File: src/rtl/stopwatch_timer.sv
// MM:SS stopwatch / countdown timer with BCD preset load, per-field adjust,
// pause toggle and lap hold. Drives four BCD digits plus status flags.
module stopwatch_timer #(
  parameter int MAX_MIN = 59,
  parameter bit WRAP    = 1'b1
) (
  input  logic        i_clk,
  input  logic        i_rst_n,
  input  logic        i_tick,
  input  logic        i_tick_adj,
  input  logic        i_pause_btn,
  input  logic        i_lap_btn,
  input  logic        i_adj,
  input  logic        i_sel,
  input  logic        i_mode,
  input  logic        i_load,
  input  logic [15:0] i_preset,
  output logic [3:0]  o_min_tens,
  output logic [3:0]  o_min_ones,
  output logic [3:0]  o_sec_tens,
  output logic [3:0]  o_sec_ones,
  output logic        o_paused,
  output logic        o_lap_active,
  output logic        o_done
);

  localparam logic [3:0] MAX_MT  = 4'(MAX_MIN / 10);
  localparam logic [3:0] MAX_MO  = 4'(MAX_MIN % 10);
  localparam logic [7:0] MAX_M8  = 8'(MAX_MIN);

  logic [3:0]  r_mt, r_mo, r_st, r_so;
  logic [15:0] r_snap;
  logic        r_paused, r_lap_active, r_done;
  logic        r_pause_q, r_lap_q;

  logic        w_pause_edge, w_lap_edge;
  logic [7:0]  w_pre_min;
  logic        w_load_ok;
  logic        w_min_max, w_at_max, w_at_zero;
  logic [15:0] w_cnt, w_up, w_dn, w_adj_min, w_adj_sec;
  logic        w_dn_zero;

  assign w_cnt        = {r_mt, r_mo, r_st, r_so};
  assign w_pause_edge = i_pause_btn & ~r_pause_q;
  assign w_lap_edge   = i_lap_btn & ~r_lap_q;

  // Minutes compared as a binary value so any MAX_MIN in 1..99 works.
  assign w_pre_min = {4'd0, i_preset[15:12]} * 8'd10 + {4'd0, i_preset[11:8]};
  assign w_load_ok = i_load && (i_preset[11:8] <= 4'd9) && (i_preset[3:0] <= 4'd9)
                     && (i_preset[7:4] <= 4'd5) && (w_pre_min <= MAX_M8);

  assign w_min_max = (r_mt == MAX_MT) && (r_mo == MAX_MO);
  assign w_at_max  = w_min_max && (r_st == 4'd5) && (r_so == 4'd9);
  assign w_at_zero = (w_cnt == 16'h0000);
  assign w_dn_zero = (w_dn == 16'h0000);

  always_comb begin
    w_up = w_cnt;
    if (r_so != 4'd9) begin
      w_up[3:0] = r_so + 4'd1;
    end else begin
      w_up[3:0] = 4'd0;
      if (r_st != 4'd5) begin
        w_up[7:4] = r_st + 4'd1;
      end else begin
        w_up[7:4] = 4'd0;
        if (r_mo != 4'd9) begin
          w_up[11:8] = r_mo + 4'd1;
        end else begin
          w_up[11:8]  = 4'd0;
          w_up[15:12] = r_mt + 4'd1;
        end
      end
    end
  end

  always_comb begin
    w_dn = w_cnt;
    if (r_so != 4'd0) begin
      w_dn[3:0] = r_so - 4'd1;
    end else begin
      w_dn[3:0] = 4'd9;
      if (r_st != 4'd0) begin
        w_dn[7:4] = r_st - 4'd1;
      end else begin
        w_dn[7:4] = 4'd5;
        if (r_mo != 4'd0) begin
          w_dn[11:8] = r_mo - 4'd1;
        end else begin
          w_dn[11:8]  = 4'd9;
          w_dn[15:12] = r_mt - 4'd1;
        end
      end
    end
  end

  // Adjust steps touch only the selected field; no carry between fields.
  always_comb begin
    w_adj_min = w_cnt;
    if (w_min_max) begin
      w_adj_min[15:8] = 8'h00;
    end else if (r_mo == 4'd9) begin
      w_adj_min[15:12] = r_mt + 4'd1;
      w_adj_min[11:8]  = 4'd0;
    end else begin
      w_adj_min[11:8] = r_mo + 4'd1;
    end
  end

  always_comb begin
    w_adj_sec = w_cnt;
    if ((r_st == 4'd5) && (r_so == 4'd9)) begin
      w_adj_sec[7:0] = 8'h00;
    end else if (r_so == 4'd9) begin
      w_adj_sec[7:4] = r_st + 4'd1;
      w_adj_sec[3:0] = 4'd0;
    end else begin
      w_adj_sec[3:0] = r_so + 4'd1;
    end
  end

  always_ff @(posedge i_clk or negedge i_rst_n) begin
    if (!i_rst_n) begin
      {r_mt, r_mo, r_st, r_so} <= 16'h0000;
      r_snap       <= 16'h0000;
      r_paused     <= 1'b0;
      r_lap_active <= 1'b0;
      r_done       <= 1'b0;
      r_pause_q    <= 1'b0;
      r_lap_q      <= 1'b0;
    end else begin
      r_pause_q <= i_pause_btn;
      r_lap_q   <= i_lap_btn;

      if (w_pause_edge) r_paused <= ~r_paused;

      // Snapshot takes the pre-update count when a tick coincides.
      if (w_lap_edge) begin
        if (!r_lap_active) begin
          r_snap       <= w_cnt;
          r_lap_active <= 1'b1;
        end else begin
          r_lap_active <= 1'b0;
        end
      end

      if (w_load_ok) begin
        {r_mt, r_mo, r_st, r_so} <= i_preset;
        r_done       <= 1'b0;
        r_lap_active <= 1'b0;
      end else if (i_adj) begin
        if (i_tick_adj) begin
          {r_mt, r_mo, r_st, r_so} <= i_sel ? w_adj_sec : w_adj_min;
          r_done <= 1'b0;
        end
      end else if (i_tick && !r_paused) begin
        if (!i_mode) begin
          if (w_at_max) begin
            if (WRAP) {r_mt, r_mo, r_st, r_so} <= 16'h0000;
            else      r_done <= 1'b1;
          end else begin
            {r_mt, r_mo, r_st, r_so} <= w_up;
          end
        end else if (!w_at_zero) begin
          {r_mt, r_mo, r_st, r_so} <= w_dn;
          if (w_dn_zero) r_done <= 1'b1;
        end
      end
    end
  end

  assign {o_min_tens, o_min_ones, o_sec_tens, o_sec_ones} = r_lap_active ? r_snap : w_cnt;
  assign o_paused     = r_paused;
  assign o_lap_active = r_lap_active;
  assign o_done       = r_done;

endmodule

File: config.mk
export PLATFORM = asap7
export DESIGN_NAME = stopwatch_timer
export DESIGN_NICKNAME = d
export VERILOG_FILES = /design/src/rtl/stopwatch_timer.sv
export SDC_FILE = /design/constraint.sdc
export NUM_CORES = 1
export LEC_CHECK = 0
export BUFFER_PORTS_ARGS = -buffer_cell BUFx2_ASAP7_75t_R
export CAP_MARGIN = 0
export CORE_ASPECT_RATIO = 1.25
export CORE_MARGIN = 1.5
export CORE_UTILIZATION = 40
export CORNER = BC
export CTS_BUF_LIST = BUFx2_ASAP7_75t_R BUFx4_ASAP7_75t_R BUFx8_ASAP7_75t_R
export DETAILED_ROUTE_END_ITERATION = 12
export HOLD_SLACK_MARGIN = 8.0
export SKIP_LAST_GASP = 1
export SYNTH_ARGS = -nofsm -noshare
export SYNTH_HDL_FRONTEND = slang
export SYNTH_SLANG_ARGS = --single-unit
File: constraint.sdc
# times in ps, capacitances in fF
create_clock -name i_clk -period 220 [get_ports i_clk]
set_clock_uncertainty 20 [all_clocks]
set_input_delay 44 -clock i_clk [delete_from_list [all_inputs] [get_ports i_clk]]
set_output_delay 44 -clock i_clk [all_outputs]
set_load 2 [all_outputs]
==> results.yml, run 1 <==
grt:
  grt_pass1_vias: 3736
  track_usage_pct: 7.08
  overflow: 0
  grt_max_degree: 38
  grt_pass1_wl_um: 1780
layout:
  fill_cells: 657
  multi_input_area_um2: 28.2
  syn_to_final_growth_pct: 39.6
  seq_area_um2: 14.0
  n_antenna_cell: 0
  drive_gt1_share_pct: 51.0
  nNetsFinal: 574
place:
  dpl_worst_slack_ps: -29.3
  gp_routability_congestion: 0.523
  portBuffers: 44
  dp_hpwl_um: 848
timing:
  fmax_ghz: 4.03
  slew-limit-headroom_pct: 60.9
  tightest_slew_ps: 125
  period_minus_slack_ps: 248
  fin_hold_ws_ps: 10.8
  grt_setup_unrepaired: "true"
  hold_viol_final: 0
  fin_ws_ps: -28.3
  finalSetupViolCount: 33
  min_period_over_period_pct: 113
  maxSlewViolCount: 0
synthesis:
  ys_seq_area_share_pct: 30.6
  synthCells: 370
  synth.distinct_cells: 38
  synth-warning-count: 1
  synthesis.area_um2: 45.9
  synth_seq_cells: 37
  syn_avg_cell_area_um2: 0.124
floorplanning:
  pin_count: 45
  start_util_pct: 41.4
  dieArea_um2: 188
  die_w_um: 12.6
  fp.dieH_um: 15.0
  row_count: 43
  coreArea_um2: 111
routing:
  viasPerCell: 6.36
  ant_nets: 0
  wl_um: 1110
  route.detailed.wl_per_inst_um: 1.75
  drcViolationCount: 0
  vias: 4038
  first_pass_iters: 3
  drtIter0Drc: 98
pwr:
  power_density_nw_per_um2: 33200
  vdd_drop_max_uv: 12300
  power_leakage_nw: 40.0
clock_tree:
  cts_buffer_depth: 2
  insertion_delay_ps: 42
  cts_num_sinks: 37
  cts_buffers: 5
  cts_root_buf: "BUFx4"
  cts_tree: "done"
  clkTransAtPathRegs_ps: 17
  htreeDepth: 2
worst_setup_path:
  cp_max_fo: 7
  cp_data_required_time_ps: 227
  cp.arrival_ps: 255
  start_kind: "flip-flop"
  path_class: "flip-flop to flip-flop"
  endpoint_kind: "flip-flop"
min_path:
  hold_path.class: "input port to flip-flop"
run:
  maxCapViolations: 0
outcome:
  violations: "negative setup slack"
  status: "finished with violations"
sequential cells by signal, indices dropped and copies added, names as in the netlist:
signal	cells
o_paused	1
r_pause_q	1
r_lap_q	1
o_lap_active	1
r_snap	16
r_so	4
r_st	4
r_mt	4
o_done	1
r_mo	4
per-layer routing:
layer | global-route usage (%) | vias to the layer above | routed length [um]
M1 | - | 1597 | -
M2 | 15.7 | 2229 | 427
M3 | 15.1 | 190 | 576
M4 | 1.24 | 22 | 77
M5 | 2.15 | 0 | 27
M6 | 0 | 0 | 0
M7 | 0 | - | 0
synth_stat cells (all sizes together):
library cell,n,area [um^2]
OR2,4,0.350
OA211,5,0.583
OR4,6,0.627
OR3,12,1.05
NOR3,1,0.160
NOR2,7,0.612
DFFASRHQN,37,14.0
XNOR2,8,1.28
AOI211,2,0.350
OAI21,10,1.17
AND4,13,1.34
AOI21,10,1.17
AND5,2,0.408
NAND3,3,0.481
AOI22,1,0.146
AND2,14,1.22
AO32,6,0.700
OR5,3,0.350
TIEHI,1,0.0437
AO22,5,0.685
XOR2,4,0.656
AND3,15,1.31
AO21,29,2.57
BUF,31,2.83
AO221,5,0.729
OA21,49,5.00
INV,37,1.62
NAND2,50,4.43
worst paths after layout:
| kind | cells after the start | start | endpoint | slack [ps] |
|---|---|---|---|---|
| min | 3 | i_preset[6] | r_st[2] | 11 |
| min in group asynchronous | 2 | i_rst_n | r_so[0] | 14 |
| max | 8 | r_so[1] | r_mt[1] | -28 |
| max reg2reg | 8 | r_so[1] | r_mt[1] | -28 |
| min reg2reg | 1 | o_done | o_done | 22 |
| max in group asynchronous | 2 | i_rst_n | r_mt[1] | 140 |
report_power, final:
| part | total (mW) | internal, mW | switching, mW |
|---|---|---|---|
| Combinational | 1.52 | 0.855 | 0.660 |
| Clock | 0.149 | 0.0632 | 0.0859 |
| Sequential | 0.461 | 0.399 | 0.0618 |
| Total | 2.13 | 1.32 | 0.808 |
metrics by stage:
step                area (um^2)  utilization, %  cells  TNS (ps)  power [mW]
global route               64.1            57.7    635      -609        2.20
global placement           58.0            52.3    586      -402        1.73
floorplan                  47.8               -    406      -180        1.42
detailed placement         58.0            52.3    586      -445        1.73
CTS                        62.5            56.3    622      -429        2.03
finish                     64.1            57.7    635      -471        2.13
critical path, stage by stage (launching register included):
cell,delay [ps]
DFFASRHQNx1,50
BUFx3,20
NAND2x2,7
OR3x1,22
AND2x2,17
OR4x2,38
OA21x2,30
BUFx3,18
AOI22x1,9
cells by family (layout without fill, tap and decap cells):
kind of cell,Yosys count,after routing,share of synthesized area (%)
other,1,37,0.0953
flip-flops,37,37,30.6
XOR/XNOR,12,12,4.22
AO/OA/AOI/OAI,122,122,28.5
AND/OR/NAND/NOR,130,130,26.9
buffers and inverters,68,211,9.69
area by class of cell:
cell class | instances | share of cell area [%]
clock inverters | 2 | 0.182
inverters | 37 | 2.57
well taps | 86 | 3.91
clock buffers | 6 | 0.910
flip-flops and latches | 37 | 21.9
tie cells | 37 | 2.53
repair buffers | 166 | 23.9
multi-input cells | 264 | 44.1
layout by cell type, fill, tap and decap left out, types with 14 or more instances in the layout:
| cell type | count |
|---|---|
| BUFx3 | 106 |
| OA21x2 | 49 |
| NAND2x1 | 39 |
| BUFx2 | 39 |
| DFFASRHQNx1 | 37 |
| TIEHIx1 | 37 |
| INVx1 | 36 |
| AO21x1 | 27 |
| BUFx6f | 20 |
| AND2x2 | 14 |
what timing repair did:
action / in CTS / in global routing
cloned: 2 / 0
hold buffers: 10 / 0
pin swaps: 28 / 15
setup buffers: 16 / 16
endpoints found under the hold margin: 28 / 0
gates resized for setup: 47 / 13
endpoints found under the setup margin: 32 / 33
No activity file was read; power rests on OpenSTA's default activity.
==> run 2, diff against run 1 <==
--- a/config.mk
+++ b/config.mk
@@ -12,8 +12,10 @@
 export CORE_UTILIZATION = 40
 export CORNER = BC
 export CTS_BUF_LIST = BUFx2_ASAP7_75t_R BUFx4_ASAP7_75t_R BUFx8_ASAP7_75t_R
+export CTS_CLUSTER_SIZE = 25
 export DETAILED_ROUTE_END_ITERATION = 12
 export HOLD_SLACK_MARGIN = 8.0
+export SKIP_CTS_REPAIR_TIMING = 1
 export SKIP_LAST_GASP = 1
 export SYNTH_ARGS = -nofsm -noshare
 export SYNTH_HDL_FRONTEND = slang
==> run 2 against run 1 <==
The flow still finishes with violations (negative setup slack); design area down 1.9%; sequential power about the same; clock-buffer cell count unchanged; die area unchanged; routed wire length down 2.7%; worst setup slack better by 2.6 ps; power down 3.2%; combinational power down 5%; via count down 2.8%.
==> results.yml, run 2 (synthesized netlist as in run 1, its figures left out) <==
outcome:
  status: "finished with violations"
  violations: "negative setup slack"
grt:
  use_m3_pct: 14.0
  busiest_layer: "M2"
  track_usage_pct: 6.71
  grt_use_m2_pct: 15.2
  m4_usage_pct: 1.24
  grt_pass1_vias: 3516
  grt_pass1_wl_um: 1680
  grt_max_degree: 38
  overflow: 0
timing:
  tightest_slew_ps: 128
  finalSetupViolCount: 33
  fmax_ghz: 4.07
  fin_tns_setup_ps: -453
  fin_ws_ps: -25.7
  slew-limit-headroom_pct: 60.1
  maxSlewViolCount: 0
  grt_setup_unrepaired: "true"
  min_period_over_period_pct: 112
  hold_viol_final: 0
  period_minus_slack_ps: 246
  fin_hold_ws_ps: 7.73
floorplanning:
  pin_count: 45
  die_w_um: 12.6
  row_count: 43
  coreArea_um2: 111
  fp.dieH_um: 15.0
  dieArea_um2: 188
  start_util_pct: 41.4
place:
  dpl_cell_area_um2: 58.0
  gp_routability_congestion: 0.523
  dp_cells: 586
  dp_hpwl_um: 848
  dpl_worst_slack_ps: -29.3
  portBuffers: 44
clock_tree:
  cts_num_sinks: 37
  htreeDepth: 2
  cts_buffers: 5
  cts_tree: "done"
  insertion_delay_ps: 42
  cts_buffer_depth: 2
  cts_root_buf: "BUFx4"
  clkTransAtPathRegs_ps: 17
layout:
  syn_to_final_growth_pct: 37.0
  top_register: "r_snap"
  stdcell_area_um2: 62.9
  final_cell_mix: "BUFx3, OA21x2, BUFx2"
  n_antenna_cell: 0
  final_common_cell: "BUFx3"
  largest_reg_flops: 16
  stdcell_count: 622
  nNetsFinal: 561
  drive_gt1_share_pct: 50.6
worst_setup_path:
  start_kind: "flip-flop"
  cp_max_fo: 7
  cp.arrival_ps: 254
  endpoint_kind: "flip-flop"
  path_class: "flip-flop to flip-flop"
  cp_data_required_time_ps: 228
routing:
  wl_um: 1080
  route.m3.wl_um: 558
  first_pass_iters: 3
  ant_nets: 0
  drcViolationCount: 0
  route.m4.wl_um: 75
  wl_m2_um: 419
  vias: 3924
  drtIter0Drc: 106
  route.detailed.wl_per_inst_um: 1.73
  viasPerCell: 6.31
pwr:
  vdd_drop_max_uv: 11800
  power_leakage_nw: 38.4
  power_density_nw_per_um2: 32700
  p_int_mw: 1.26
  p_comb_share_pct: 70.4
  p_clk_share_pct: 7.2
  switching_share_pct: 38.9
  p_sw_uw: 801
  seq_power_share_pct: 22.4
run:
  maxCapViolations: 0
min_path:
  hold_path.class: "input port to asynchronous set/reset pin"
-- run 2: final cells by class --
type | count | area [um^2]
repair buffers | 153 | 13.8
flip-flops and latches | 37 | 14.0
multi-input cells | 264 | 28.6
well taps | 86 | 2.51
clock inverters | 2 | 0.117
fillers | 655 | 48.1
inverters | 37 | 1.65
tie cells | 37 | 1.62
clock buffers | 6 | 0.583
-- run 2: per-stage QoR --
stage	power, mW	utilization, %
floorplan	1.42	-
global placement	1.73	52.3
detailed placement	1.73	52.3
CTS	1.88	52.9
global route	2.13	56.7
finish	2.06	56.7
-- run 2: power groups by stage --
stage                     combinational [mW]  sequential, mW  clock, mW
after floorplan                        0.966           0.457          0
after global placement                  1.26           0.464          0
after detailed placement                1.26           0.466          0
after CTS                               1.27           0.460      0.150
after global routing                    1.51           0.468      0.158
final                                   1.45           0.462      0.148
-- run 2: metal layers --
metal / vias up / share of wire, %
M7: - / 0
M2: 2150 / 39
M3: 181 / 52
M6: 0 / 0
M4: 22 / 7.0
M1: 1571 / -
M5: 0 / 2.3
-- run 2: final timing paths --
path / depth (start not counted) / startpoint / endpoint / slack [ps]
hold / removal: 2 / i_rst_n / r_so[0] / 8
max in group asynchronous: 2 / i_rst_n / r_mo[1] / 140
min in group i_clk: 3 / i_preset[0] / r_so[0] / 8
hold reg to reg: 1 / o_done / o_done / 22
setup / recovery: 8 / r_so[1] / r_mt[3] / -26
setup reg to reg: 8 / r_so[1] / r_mt[3] / -26
-- run 2: critical path: stages (launching register included) --
cell and delay [ps]:
DFFASRHQNx1 49, BUFx3 20, NAND2x2 7, OR3x1 24, AND2x2 17, OR4x2 33
OA21x2 28, NAND2x1 14, OA21x2 16
==> run 3, diff against run 2 <==
--- a/config.mk
+++ b/config.mk
@@ -7,7 +7,7 @@
 export LEC_CHECK = 0
 export BUFFER_PORTS_ARGS = -buffer_cell BUFx2_ASAP7_75t_R
 export CAP_MARGIN = 0
-export CORE_ASPECT_RATIO = 1.25
+export CORE_ASPECT_RATIO = 1.2
 export CORE_MARGIN = 1.5
 export CORE_UTILIZATION = 40
 export CORNER = BC
==> run 3 against run 2 <==
Cell count decreased by 0.16%; flip-flop and latch count unchanged; sequential power decreased by 0.9%; the flow still finishes with violations (negative setup slack).
==> results.yml, run 3 (synthesized netlist as in run 1, its figures left out) <==
outcome:
  status: "finished with violations"
  violations: "negative setup slack"
timing:
  min_period_over_period_pct: 111
  fmax_ghz: 4.11
  tightest_slew_ps: 133
  period_minus_slack_ps: 243
  slew-limit-headroom_pct: 58.4
  finalSetupViolCount: 33
  grt_setup_unrepaired: "true"
  fin_ws_ps: -23.1
  hold_viol_final: 0
  maxSlewViolCount: 0
  fin_hold_ws_ps: 8.64
clock_tree:
  cts_buffers: 5
  cts_buffer_depth: 2
  cts_root_buf: "BUFx4"
  insertion_delay_ps: 42
  cts_num_sinks: 37
  htreeDepth: 2
  clkTransAtPathRegs_ps: 16
  cts_tree: "done"
grt:
  grt_pass1_wl_um: 1660
  overflow: 0
  grt_pass1_vias: 3530
  grt_max_degree: 38
  track_usage_pct: 6.66
worst_setup_path:
  worst_path_largest_cell_delay_ps: 49
  r2r_cells: 8
  crit_chain: "BUFx3 > NAND2x2 > OR3x1 > AND2x2 > OR4x2 > OA21x2 > NAND2x1 > OA21x2"
  cp.arrival_ps: 252
  start_kind: "flip-flop"
  endpoint_kind: "flip-flop"
  regToRegStartpoint: "r_so[1]"
  crit_path_top_delay_cell: "DFFASRHQNx1"
  cp_max_fo: 7
  path_class: "flip-flop to flip-flop"
  reg2reg_setup_slack_ps: -23
  reg2reg_to: "r_mt[2]"
  cp_data_required_time_ps: 229
  path_common_cell: "OA21x2"
routing:
  wl_m2_um: 414
  top_layer_used: "M5"
  vias: 3905
  ant_nets: 0
  route.detailed.wl_per_inst_um: 1.73
  drcViolationCount: 0
  route.m4.wl_um: 75
  route.m3.wl_um: 558
  first_pass_iters: 3
  wl_um: 1070
  viasPerCell: 6.29
  drtIter0Drc: 95
floorplanning:
  die_w_um: 12.8
  fp.dieH_um: 14.7
  coreArea_um2: 113
  pin_count: 45
  row_count: 43
  start_util_pct: 40.7
  dieArea_um2: 188
layout:
  nNetsFinal: 560
  syn_to_final_growth_pct: 34.9
  n_antenna_cell: 0
  drive_gt1_share_pct: 48.4
  final_common_cell: "BUFx3"
  final_cell_mix: "BUFx3, OA21x2, NAND2x1"
  top_register: "r_snap"
  largest_reg_flops: 16
pwr:
  power_density_nw_per_um2: 32600
  power_leakage_nw: 37.4
  vdd_drop_max_uv: 10200
run:
  maxCapViolations: 0
place:
  gp_routability_congestion: 0.531
  dp_hpwl_um: 839
  dpl_worst_slack_ps: -29.4
  portBuffers: 44
min_path:
  hold_path.class: "input port to asynchronous set/reset pin"
==> run 3: power breakdown <==
group	leakage (nW)	switching (mW)	internal, mW
clock	0.718	0.0847	0.0965
combinational	32.4	0.620	0.757
sequential	4.33	0.0587	0.399
==> run 3: worst max-delay path by stage <==
| stage | startpoint | to | slack, ps | cells after the start |
|---|---|---|---|---|
| finish | r_so[1] | r_mt[2] | -23 | 8 |
| global placement | i_preset[13] | r_mo[1] | -27 | 10 |
| CTS | r_so[1] | r_mt[3] | -29 | 8 |
| floorplan | r_so[2] | r_mt[2] | -18 | 8 |
| global route | r_so[1] | r_mt[3] | -28 | 8 |
| detailed placement | i_preset[13] | r_st[2] | -29 | 10 |
==> run 3: critical path, delay by kind of cell, from the launching register on <==
kind,cells,cell delay (ps)
AO/OA/AOI/OAI,2,44
buffers and inverters,1,20
flip-flops,1,49
AND/OR/NAND/NOR,5,95
==> run 3: stage by stage <==
stage	utilization [%]	instances	cell area [um^2]	setup TNS, ps	power, mW
5_1_grt	54.9	621	61.9	-607	2.09
4_1_cts	52.3	595	59.0	-569	1.92
6_report	54.9	621	61.9	-454	2.02
3_5_place_dp	51.5	587	58.1	-408	1.74
3_3_place_gp	51.5	587	58.1	-374	1.73
2_1_floorplan	-	406	47.8	-180	1.42
==> run 3: layout make-up <==
cell class                      count  area (um^2)
Clock buffer                        7        0.860
Clock inverter                      1       0.0583
Fill cell                         648         50.9
Inverter                           37         1.66
Multi-Input combinational cell    264         27.7
Sequential cell                    37         14.0
Tap cell                           86         2.51
Tie cell                           37         1.62
Timing Repair Buffer              152         13.5
==> run 3: layer usage <==
layer / track usage, % / vias up
M1: - / 1570
M2: 15.0 / 2156
M3: 14.0 / 158
M4: 1.39 / 21
M5: 1.81 / 0
M6: 0 / 0
M7: 0 / -
